<file path="src/rtl/ptp_pkt_pkg.sv">
// Shared definitions for the ptp2lcm 134-bit packet stream: flit codes,
// field positions inside metadata/frame flits, and the stamper FSM states.
package ptp_pkt_pkg;

    localparam int FLIT_W = 134;

    localparam logic [1:0] FLIT_HEAD = 2'b01;
    localparam logic [1:0] FLIT_MID  = 2'b11;
    localparam logic [1:0] FLIT_TAIL = 2'b10;

    localparam logic [15:0] ETH_TYPE_PTP  = 16'h88F7;
    localparam logic [3:0]  MSG_EVENT_MAX = 4'h3;

    // Byte k of a flit occupies bits [127-8k -: 8].
    localparam int TYPE_MSB  = 133;
    localparam int TYPE_LSB  = 132;
    localparam int TS_MSB    = 127;   // flit1 bytes 0..5: ingress timestamp
    localparam int TS_LSB    = 80;
    localparam int ETYPE_MSB = 31;    // flit2 bytes 12..13: EtherType
    localparam int ETYPE_LSB = 16;
    localparam int MSG_MSB   = 11;    // flit2 byte 14 low nibble: messageType
    localparam int MSG_LSB   = 8;
    localparam int CORR_MSB  = 79;    // flit3 bytes 6..13: correctionField
    localparam int CORR_LSB  = 16;

    typedef enum logic [2:0] {
        ST_IDLE,
        ST_META1,
        ST_ETH,
        ST_CORR,
        ST_BODY
    } stamp_state_e;

    function automatic logic [1:0] flit_type(input logic [FLIT_W-1:0] flit);
        return flit[TYPE_MSB:TYPE_LSB];
    endfunction

endpackage

</file>
<file path="src/rtl/ptp_corr_adder.sv">
// Combinational residence-time correction: (temp_cnt - ingress_ts) scaled to
// ns, shifted into the 48.16 fixed-point correctionField and added mod 2^64.
module ptp_corr_adder #(
    parameter int TICK_NS = 8
) (
    input  logic [47:0] temp_cnt,
    input  logic [47:0] ingress_ts,
    input  logic [63:0] corr_in,
    output logic [63:0] corr_out
);

    localparam logic [47:0] TICK_W = 48'(TICK_NS);

    logic [47:0] resid;
    logic [47:0] scaled_ns;

    assign resid = temp_cnt - ingress_ts;
    // Only the low 48 product bits survive the <<16 into a 64-bit field.
    assign scaled_ns = resid * TICK_W;
    assign corr_out  = corr_in + {scaled_ns, 16'h0000};

endmodule

</file>
<file path="src/rtl/ptp_residence_stamper.sv">
// Transparent-clock stage: adds residence time to the correctionField of PTP
// event messages in-flight, one register stage, all other traffic unchanged.
module ptp_residence_stamper
    import ptp_pkt_pkg::*;
#(
    parameter string PLATFORM = "Xilinx",
    parameter int    TICK_NS  = 8
) (
    input  logic              clk,
    input  logic              rst_n,
    input  logic              in_data_wr,
    input  logic [FLIT_W-1:0] in_data,
    input  logic              in_data_valid,
    input  logic              in_data_valid_wr,
    output logic              in_ready,
    output logic              out_data_wr,
    output logic [FLIT_W-1:0] out_data,
    output logic              out_data_valid,
    output logic              out_data_valid_wr,
    input  logic              out_ready,
    input  logic [47:0]       temp_cnt,
    input  logic              stamp_en,
    output logic [31:0]       stamp_cnt
);

    stamp_state_e      state_reg, state_next;
    logic [47:0]       ts_reg, ts_next;
    logic              is_ptp_reg, is_ptp_next;
    logic              stamp_fire;
    logic              discard;
    logic [1:0]        ftype;
    logic [63:0]       corr_stamped;
    logic [FLIT_W-1:0] data_next;

    assign in_ready = out_ready;
    assign ftype    = flit_type(in_data);

    // Vendor hook: a pipelined or DSP-mapped adder variant slots in here.
    generate
        if (PLATFORM == "Xilinx") begin : g_xilinx
            ptp_corr_adder #(.TICK_NS(TICK_NS)) u_corr_adder (
                .temp_cnt   (temp_cnt),
                .ingress_ts (ts_reg),
                .corr_in    (in_data[CORR_MSB:CORR_LSB]),
                .corr_out   (corr_stamped)
            );
        end else begin : g_generic
            ptp_corr_adder #(.TICK_NS(TICK_NS)) u_corr_adder (
                .temp_cnt   (temp_cnt),
                .ingress_ts (ts_reg),
                .corr_in    (in_data[CORR_MSB:CORR_LSB]),
                .corr_out   (corr_stamped)
            );
        end
    endgenerate

    always_ff @(posedge clk or negedge rst_n) begin
        if (!rst_n) begin
            state_reg  <= ST_IDLE;
            ts_reg     <= '0;
            is_ptp_reg <= 1'b0;
        end else begin
            state_reg  <= state_next;
            ts_reg     <= ts_next;
            is_ptp_reg <= is_ptp_next;
        end
    end

    always_comb begin
        state_next  = state_reg;
        ts_next     = ts_reg;
        is_ptp_next = is_ptp_reg;
        stamp_fire  = 1'b0;
        discard     = 1'b0;
        if (in_data_wr) begin
            case (state_reg)
                ST_IDLE: begin
                    if (ftype == FLIT_HEAD) state_next = ST_META1;
                    else                    discard    = 1'b1;
                end
                ST_META1: begin
                    ts_next    = in_data[TS_MSB:TS_LSB];
                    state_next = ST_ETH;
                end
                ST_ETH: begin
                    is_ptp_next = (in_data[ETYPE_MSB:ETYPE_LSB] == ETH_TYPE_PTP) &&
                                  (in_data[MSG_MSB:MSG_LSB] <= MSG_EVENT_MAX) && stamp_en;
                    state_next  = ST_CORR;
                end
                ST_CORR: begin
                    // A head here belongs to a new packet and must not be stamped.
                    stamp_fire = is_ptp_reg && (ftype != FLIT_HEAD);
                    state_next = ST_BODY;
                end
                ST_BODY: state_next = ST_BODY;
                default: state_next = ST_IDLE;
            endcase
            if (ftype == FLIT_TAIL) state_next = ST_IDLE;
            if (ftype == FLIT_HEAD) state_next = ST_META1;
        end
    end

    always_comb begin
        data_next = in_data;
        if (stamp_fire) data_next[CORR_MSB:CORR_LSB] = corr_stamped;
    end

    always_ff @(posedge clk or negedge rst_n) begin
        if (!rst_n) begin
            out_data_wr       <= 1'b0;
            out_data          <= '0;
            out_data_valid    <= 1'b0;
            out_data_valid_wr <= 1'b0;
            stamp_cnt         <= '0;
        end else begin
            out_data_wr       <= in_data_wr && !discard;
            out_data          <= data_next;
            out_data_valid    <= in_data_valid;
            out_data_valid_wr <= in_data_valid_wr && !discard;
            if (stamp_fire) stamp_cnt <= stamp_cnt + 32'd1;
        end
    end

endmodule

</file>
<file path="config.mk">
export PLATFORM = ihp-sg13g2
export DESIGN_NAME = ptp_residence_stamper
export DESIGN_NICKNAME = d
export VERILOG_FILES = /design/src/rtl/ptp_pkt_pkg.sv /design/src/rtl/ptp_corr_adder.sv /design/src/rtl/ptp_residence_stamper.sv
export SDC_FILE = /design/constraint.sdc
export NUM_CORES = 1
export LEC_CHECK = 0
export CORE_MARGIN = 35
export CORE_UTILIZATION = 60
export CTS_CLUSTER_SIZE = 8
export DETAILED_ROUTE_END_ITERATION = 10
export DONT_BUFFER_PORTS = 1
export PLACE_DENSITY = 0.83
export SYNTH_ARGS = -nofsm -noshare
export SYNTH_HDL_FRONTEND = slang
export SYNTH_SLANG_ARGS = --single-unit
</file>
<file path="constraint.sdc">
create_clock -name clk -period 5.74 [get_ports clk]
set_input_delay 1.148 -clock clk [delete_from_list [all_inputs] [get_ports clk]]
set_output_delay 1.148 -clock clk [all_outputs]
set_load 0.005 [all_outputs]
</file>
**Word-level counts from Yosys, hierarchy flattened**

Cells that the tools add are included.

- Flip-flop bits (word level): 218
- Bits in latches: 0
- RAM bits: 0
- Memory bits (read-only): 0
- Bits of input ports: 189
- Output and inout port bits: 170
- Logic and storage cells: 41
- Memories kept: 0

- Add/sub/neg operators: 3
- Multipliers: 0
- Div/mod/pow operators: 0
- Order comparisons: 1
- Equal/unequal tests: 9
- Shifts and indexed selects: 0
- Mux-type cells: 9
- Bitwise gates (word level): 0
- Reductions and logical operators: 11

Operators with widths:

| kind | number |
|---|---|
| $add 64x64->64 | 1 |
| $mux 64 | 1 |
| $sub 45x45->45 | 1 |
| $add 32x1->32 const B | 1 |
| $eq 16x16->1 const B | 1 |
| $pmux 3 s4 | 1 |
| $eq 3x2->1 const B | 2 |
| $mux 3 | 2 |
| $reduce_and 2->1 | 3 |
| $logic_and 1x1->1 | 5 |
| $mux 1 | 5 |
| $le 4x2->1 const B | 1 |
| $eq 3x1->1 const B | 1 |
| $eq 3x3->1 const B | 1 |
| $logic_not 3->1 | 1 |
| $ne 3x3->1 const B | 1 |
| $eq 2x1->1 const B | 1 |
| $eq 2x2->1 const B | 1 |
| $ne 2x1->1 const B | 1 |
| $reduce_or 2->1 | 1 |
| $logic_not 1->1 | 1 |

**Logic depth before layout (Yosys ltp)**

Gate-level depths: netlist (run 1).

- Word-level depth: 6
- Depth in mapped cells: 33
- Mapped depth without buffers: 23

**By module**

A second synthesis (run 1) with hierarchy kept.

- Cells, all modules: 1541
- Area, all modules: 25141.5 um^2

By module, submodules not included:

| module | instances | cells an instance | area an instance (um^2) | sequential area each (um^2) |
|---|---|---|---|---|
| ptp_residence_stamper | 1 | 493 | 14520.6 | 10826.5 |
| ptp_corr_adder | 1 | 1048 | 10620.9 | 0.0 |

**Worst setup path after synthesis (run 1)**

Ideal clock, no wire load.

- Path kind: input -> register
- Start: input temp_cnt[0]
- End: register out_data[79]
- Library setup time: 0.123 ns
- Arrival: 4.704 ns
- Data required time: 5.617 ns
- Path slack: 0.913 ns
- Cell stages on the path: 32
- Buffers on the path: 9
- Path through: buf_2 -> nor2b_1 -> buf_4 -> nand2_2 -> a221oi_1 -> buf_4 -> a221oi_1 -> buf_2 -> a221oi_1 -> buf_4 -> o21ai_1 -> buf_2 -> o21ai_1 -> buf_2 -> nand3_1 -> and2_1 -> buf_2 -> xnor2_1 -> or4_1 -> nor3_1 -> nor4_1 -> or4_1 -> a21o_1 -> buf_2 -> nor3_2 -> a21oi_2 -> nor4_1 -> nor3_1 -> mux2_1 -> nor4_2 -> mux2_1 -> xor2_1

- Longest elaborated chain between the ends: 3

Ends and longest elaborated chain:

| item | line | source |
|---|---|---|
| start, declared | ptp_residence_stamper.sv:21 | `input logic [47:0] temp_cnt,` |
| $sub 45x45->45 | ptp_corr_adder.sv:17 | `assign resid = temp_cnt - ingress_ts;` |
| $add 64x64->64 | ptp_corr_adder.sv:20 | `assign corr_out = corr_in + {scaled_ns, 16'h0000};` |
| $mux 64 | ptp_residence_stamper.sv:105 | `if (stamp_fire) data_next[CORR_MSB:CORR_LSB] = corr_stamped;` |
| net data_next[79] | ptp_residence_stamper.sv:33 | `logic [FLIT_W-1:0] data_next;` |
| end signal, assigned | ptp_residence_stamper.sv:117 | `out_data <= data_next;` |
| end, declared | ptp_residence_stamper.sv:17 | `output logic [FLIT_W-1:0] out_data,` |

The timed path passes the listed nets, and every way through them passes these cells.
A chain may end at the register's enable or synchronous reset.

**Worst setup path in the final report (run 1)**

- Start: input temp_cnt[6]
- End: register out_data[79]

The elaborated chain is that of the path after synthesis.

==> results of run 1 <==
## area by class of cell
cell class | count | area (um2) | area share
inverters | 85 | 464 | 0.0183
multi-input cells | 1197 | 12500 | 0.493
flip-flops and latches | 218 | 10700 | 0.422
clock buffers | 34 | 1430 | 0.0566
repair buffers | 35 | 256 | 0.0101
## cells in the final DEF, fill, tap and decap left out
cell type / count
a21o_1: 44
nand4_1: 19
nand2_2: 2
dfrbpq_1: 218
nor3_2: 2
and3_1: 17
nor4_2: 5
nor2_1: 142
nand3_1: 81
nand2b_1: 56
o21ai_1: 104
inv_1: 84
xnor2_1: 114
a21oi_2: 4
or2_1: 13
mux2_1: 40
buf_16: 29
buf_8: 5
nor4_1: 25
xor2_1: 61
nor2b_2: 1
a221oi_1: 34
or4_1: 7
or3_1: 11
and3_2: 1
and4_1: 9
buf_2: 1
inv_2: 1
and2_1: 47
a22oi_1: 18
nand2_1: 149
buf_1: 34
nand2b_2: 4
a21oi_1: 89
nand3b_1: 17
nor2b_1: 44
nor3_1: 37
## stage by stage
stage	hold slack [ns]	power (uW)
global placement	0.299	4890
CTS	0.314	6230
finish	0.313	6250
global route	0.330	6610
detailed placement	0.306	4990
floorplan	0.268	4720
## final timing paths
path,startpoint,to,slack (ns),cells past startpoint
max reg2reg,ts_reg[4],out_data[79],0.85,25
max in group asynchronous,rst_n,out_data[97],4.63,0
min,stamp_cnt[31],stamp_cnt[31],0.31,1
min reg2reg,stamp_cnt[31],stamp_cnt[31],0.31,1
min in group asynchronous,rst_n,stamp_cnt[21],0.97,0
max,temp_cnt[6],out_data[79],0.38,24
## per-layer routing
layer,vias up,GRT usage
Metal1,5526,-
Metal2,5227,0.226
Metal3,395,0.154
Metal4,6,0
Metal5,-,0
## power breakdown
part           total, uW  switching [uW]  internal [uW]
combinational       2580            1480           1110
clock               1220             428            793
sequential          2440             148           2300
## worst reg2reg max path: stages (launching register included)
cell,delay [ns]
dfrbpq_1,0.21
buf_1,0.14
nand2b_2,0.16
a221oi_1,0.25
nor4_2,0.11
a221oi_1,0.21
buf_1,0.21
a22oi_1,0.15
xnor2_1,0.25
xnor2_1,0.16
and4_1,0.13
a221oi_1,0.38
a21o_1,0.23
a21o_1,0.21
o21ai_1,0.15
a221oi_1,0.29
a21oi_1,0.21
a21oi_2,0.12
o21ai_1,0.17
a21oi_2,0.13
nor4_1,0.08
nor3_1,0.16
mux2_1,0.21
nor4_2,0.15
mux2_1,0.19
xor2_1,0.10
## kinds of logic (layout without fill, tap and decap cells)
kind of cell	after synthesis	count (layout)
muxes	40	40
DFF	218	218
and+or+nand+nor	689	689
AOI/OAI and AO/OA	293	293
xor gates and xnor gates	175	175
buffers and inverters	262	154
==> flow_summary_export.csv, run 1 <==
group,metric,value,unit
run_status,outcome,"finished clean",
detailed_routing,wl_per_cell,35.9,um
global_route,grt_max_degree,219,
detailed_routing,firstDrtPassIters,5,
worst_setup_path,crit_path_max_incr_delay,0.38,ns
yosys,yosys-mux-area-fraction,0.0289,
clock_tree,cts_buffers,33,
timing,clock.fmax,0.187,GHz
worst_setup_path,critical_path_class,"primary input to flip-flop",
finish,final_nets,1759,
detailed_routing,drc,0,
worst_setup_path,cp-start-kind,"primary input",
floorplanning,fp-row-count,53,
finish,antenna_cells,0,
yosys,yosys_warnings,1,
global_route,antenna_found_initial,2,
yosys,synthTopCellsByArea,"dfrbpq_1 (43%), xnor2_1 (6.6%), nand2_1 (4.3%), nor2_1 (4.1%), o21ai_1 (3.8%)",
detailed_routing,drtAntennaViolNets,0,
timing,min_period,5.36,ns
place,place_inst,1535,
worst_setup_path,cp_num_buf_inv,1,
yosys,synth.distinct_cells,37,
clock_tree,cts_tree,"done",
floorplanning,die-area,75400,um2
clock_tree,clk_path_buf_depth,3,
place,portBuffers,0,
timing,slew_headroom,0.829,
yosys,synth_fp_nets,1866,
power,vdd_drop_max,3.36,mV
finish,finalNonFillerCells,1569,
detailed_routing,dr_total_vias,11200,
timing,finalHoldViolCount,0,
finish,fillers,1975,
detailed_routing,viasPerCell,7.11,
timing,slew_viol_final,0,
clock_tree,path_clk_slew,0.03,ns
timing,drv_fanout,0,
hold_path,hold_path_class,"flip-flop to flip-flop",
detailed_routing,wirelength,56300,um
detailed_routing,drt-initial-drc-count,693,
yosys,ys_top_cells_by_count,"dfrbpq_1 (218), nand2_1 (149), nor2_1 (142)",
finish,area_growth,0.853,%
yosys,yosys.area.top_type,"dfrbpq_1",
global_route,grt_pass1_wl,81200,um
worst_setup_path,critPathCaptureType,"flip-flop",
detailed_routing,dr_wl_metal3,26000,um
timing,tightest_slew,0.429,ns
yosys,ys_ff_latch,218,
floorplanning,pin_count,359,
floorplanning,fp.dieW,275,um
clock_tree,cts_root_buf,"buf_8",
floorplanning,initial_core_util,0.613,
detailed_routing,metal4WireLength,1970,um
timing,rsz0062_at_grt,"false",
timing,setup_ws,0.380,ns
clock_tree,cts.repair.resized,0,
place,place_area,23900,um2
global_route,grt_pass1_vias,10500,
floorplanning,taps,0,
global_route,grt_usage,0.0931,
clock_tree,postCtsHoldBufs,0,
global_route,grt_overflow_total,0,
yosys,synth_xor_area_frac,0.101,
place,dp_slack,0.120,ns
clock_tree,clock-sinks,218,
run,max_cap_violations,0,
yosys,synth_ff_type,"dfrbpq_1",
yosys,synth.cell_area,25100,um2
finish,largest_reg_flops,134,
timing,tns,0,ns
worst_setup_path,crit_family,"compound AO/OA/AOI/OAI gates",
detailed_routing,top_layer_used,"Metal5",
yosys,synth_comb_area_leader,"simple AND/OR/NAND/NOR gates",
timing,finalCritPeriodShare,0.934,
yosys,synth_top_area_share,0.425,
place,gp_congestion,0.632,
yosys,synthSimpleGateAreaFrac,0.246,
worst_setup_path,cpMaxStageDelayCell,"a221oi_1",
yosys,synth_seq_area_share,0.425,
clock_tree,clk_latency,0.31,ns
timing,clock_skew,0.0193,ns
finish,stdcell_area,25300,um2
power,p_per_area,247,nW/um2
detailed_routing,metal2_length,28400,um
power,leakage,1.15,uW
timing,setup_viol,0,
worst_setup_path,cp.required,5.92,ns
worst_setup_path,critPathMaxFanout,6,
yosys,syn_avg_cell_area,15.0,um2
finish,post-route-util,0.618,
yosys,synth_compound_area_frac,0.122,
worst_setup_path,critical_path.most_common_cell,"a221oi_1",
clock_tree,cts_setup_buffers,0,
floorplanning,core,41000,um2
floorplanning,chipHeight,275,um
worst_setup_path,path_cells,"nor2b_1 > nor3_1 > or3_1 > a221oi_1 > buf_1 > a22oi_1 > xnor2_1 > xnor2_1 > and4_1 > a221oi_1 > a21o_1 > a21o_1 > o21ai_1 > a221oi_1 > a21oi_1 > a21oi_2 > o21ai_1 > a21oi_2 > nor4_1 > nor3_1 > mux2_1 > nor4_2 > mux2_1 > xor2_1",
yosys,synth_most_common_cell,"dfrbpq_1",
worst_setup_path,arrival,5.53,ns
clock_tree,htree_levels,2,
yosys,synthCells,1677,
place,dpl.hpwl,46100,um
finish,drive_above_1_share,0.0351,
Note: power is estimated with default switching activity, not from simulation.
==> run 2: changes to the inputs <==
--- a/config.mk
+++ b/config.mk
@@ -13,4 +13,5 @@
 export PLACE_DENSITY = 0.83
 export SYNTH_ARGS = -nofsm -noshare
 export SYNTH_HDL_FRONTEND = slang
+export SYNTH_HIERARCHICAL = 1
 export SYNTH_SLANG_ARGS = --single-unit
==> constraint.sdc (replaced) <==
create_clock -name clk -period 4.94 [get_ports clk]
set_input_delay 0.988 -clock clk [delete_from_list [all_inputs] [get_ports clk]]
set_output_delay 0.988 -clock clk [all_outputs]
set_load 0.005 [all_outputs]
==> run 2 against run 1 <==
Routed wire length is 1.8% lower. Sequential share of layout area is 0.53 points lower. Highest routed layer unchanged. Largest cell class unchanged. Worst setup slack better by 0.10 ns. Total power is 18% higher. Cell area is 1.3% higher. Flip-flop and latch count stayed put.
==> flow_summary_export.csv, run 2 <==
group,metric,value,unit
yosys,synth.cell_area,24900,um2
worst_setup_path,critical_path_class,"primary input to flip-flop",
detailed_routing,wirelength,55300,um
worst_setup_path,critPathMaxFanout,6,
clock_tree,path_clk_slew,0.03,ns
floorplanning,initial_core_util,0.612,
detailed_routing,drc,0,
hold_path,hold_depth,1,
timing,finalHoldViolCount,0,
detailed_routing,drtAntennaViolNets,0,
worst_setup_path,arrival,4.64,ns
worst_setup_path,critPathCaptureType,"flip-flop",
timing,drv_fanout,0,
timing,finalCritPeriodShare,0.902,
finish,antenna_cells,0,
timing,tns,0,ns
worst_setup_path,crit-reg2reg-launch,"ts_reg[14]",
floorplanning,chipHeight,274,um
worst_setup_path,crit_path_max_incr_delay,0.38,ns
clock_tree,cts_root_buf,"buf_8",
floorplanning,taps,0,
worst_setup_path,cp.required,5.12,ns
worst_setup_path,cpMaxStageDelayCell,"a221oi_1",
clock_tree,cts_tree,"done",
power,pwr-share-comb,0.422,
finish,final_nets,1692,
worst_setup_path,critPathCapture,"out_data[72]",
global_route,antenna_found_initial,0,
detailed_routing,firstDrtPassIters,5,
run_status,outcome,"finished clean",
yosys,yosys_warnings,4,
clock_tree,cts_buffers,33,
finish,layout_commonest_cell,"dfrbpq_1",
worst_setup_path,cp-start-kind,"primary input",
global_route,grt_overflow_total,0,
clock_tree,clk_path_buf_depth,3,
place,portBuffers,0,
worst_setup_path,reg2regPathDepth,22,
global_route,grt_max_degree,219,
clock_tree,htree_levels,2,
floorplanning,pin_count,359,
floorplanning,fp-row-count,53,
timing,slew_headroom,0.782,
place,dpl.hpwl,45000,um
power,clock_power_share,0.191,
power,netSwitchingPower,2440,uW
detailed_routing,drt-initial-drc-count,782,
detailed_routing,metal4WireLength,1910,um
yosys,syn_avg_cell_area,16.2,um2
place,gp_congestion,0.584,
clock_tree,clock-sinks,218,
detailed_routing,dr_wl_metal3,23700,um
power,p_per_area,289,nW/um2
timing,clock.fmax,0.224,GHz
finish,layout_common_cells,"dfrbpq_1 (218), xnor2_1 (121), mux2_1 (115), nand2_1 (115)",
clock_tree,clk_latency,0.31,ns
clock_tree,cts.repair.resized,0,
floorplanning,die-area,75000,um2
finish,drive_above_1_share,0.0439,
yosys,synthCells,1535,
run,max_cap_violations,0,
detailed_routing,wl_per_cell,36.8,um
worst_setup_path,path_cells,"nand2b_1 > a21o_1 > a22oi_1 > buf_1 > nor2b_1 > or3_1 > a221oi_1 > nor3_2 > a21oi_1 > xor2_1 > xnor2_1 > nor4_1 > nand3b_1 > and4_1 > o21ai_1 > buf_1 > nand2_2 > a221oi_1 > nor3_1 > o21ai_1 > a21o_1 > nand3_1 > mux2_1",
power,power.internal,4970,uW
timing,clock_skew,0.0211,ns
timing,tightest_slew,0.547,ns
power,seq_power_share,0.387,
timing,whs,0.309,ns
worst_setup_path,r2r-end,"out_data[72]",
power,leakage,1.12,uW
detailed_routing,metal2_length,29600,um
finish,area_growth,2.82,%
clock_tree,postCtsHoldBufs,0,
detailed_routing,viasPerCell,7.18,
floorplanning,fp.dieW,274,um
finish,largest_reg_flops,134,
global_route,grt_pass1_vias,10300,
timing,setup_viol,0,
worst_setup_path,rrSetupSlack,0.83,ns
power,vdd_drop_max,6.06,mV
power,p_sw_frac,0.329,
timing,rsz0062_at_grt,"false",
hold_path,hold_path_class,"flip-flop to flip-flop",
global_route,grt_usage,0.0915,
clock_tree,cts_setup_buffers,0,
detailed_routing,dr_total_vias,10800,
yosys,synth_fp_nets,1724,
floorplanning,core,40800,um2
worst_setup_path,cp-startpoint,"temp_cnt[9]",
global_route,grt_pass1_wl,80000,um
timing,slew_viol_final,0,
timing,min_period,4.46,ns
hold_path,hp-start,"stamp_cnt[30]",
run 2: critical path: cells and delay by family:
family,cells,cell delay (ns)
AOI/OAI and AO/OA,8,1.44
muxes,1,0.13
and+or+nand+nor,10,1.41
xor gates and xnor gates,2,0.34
buffers and inverters,2,0.33
run 2: power groups by stage:
stage | combinational [uW] | sequential, uW | clock [uW]
final | 3130 | 2860 | 1410
after floorplan | 2720 | 2780 | 0
after global placement | 2970 | 2870 | 0
after CTS | 3100 | 2860 | 1430
after global routing | 3450 | 2890 | 1490
after detailed placement | 3070 | 2880 | 0
run 2: worst min-delay path by stage:
stage / end / slack [ns]
after floorplan: stamp_cnt[31] / 0.26
after global routing: stamp_cnt[20] / 0.34
after detailed placement: stamp_cnt[17] / 0.31
after CTS: stamp_cnt[30] / 0.32
after global placement: stamp_cnt[31] / 0.30
final: stamp_cnt[30] / 0.31
run 2: area by class of cell:
cell class	instances	area [um2]
Clock buffer	34	1430
Fill cell	1925	15100
Inverter	73	397
Multi-Input combinational cell	1146	12900
Sequential cell	218	10700
Timing Repair Buffer	31	227
run 2: through the flow:
| step | utilization | total power [uW] | std cells | setup WS, ns | cell area, um2 |
|---|---|---|---|---|---|
| after detailed placement | 0.593 | 5950 | 1466 | 0.145 | 24200 |
| final | 0.629 | 7400 | 1502 | 0.483 | 25600 |
| after floorplan | - | 5500 | 1535 | 0.806 | 24900 |
| after CTS | 0.629 | 7390 | 1500 | 0.474 | 25600 |
| after global placement | 0.593 | 5840 | 1466 | 0.214 | 24200 |
| after global routing | 0.629 | 7840 | 1502 | 0.154 | 25600 |
run 2: routing by layer:
layer   vias up  GRT usage  share of wire
Metal1     5386          -              -
Metal2     5071      0.232           0.53
Metal3      321      0.140           0.43
Metal4       13    0.00364          0.035
Metal5        -          0         0.0012
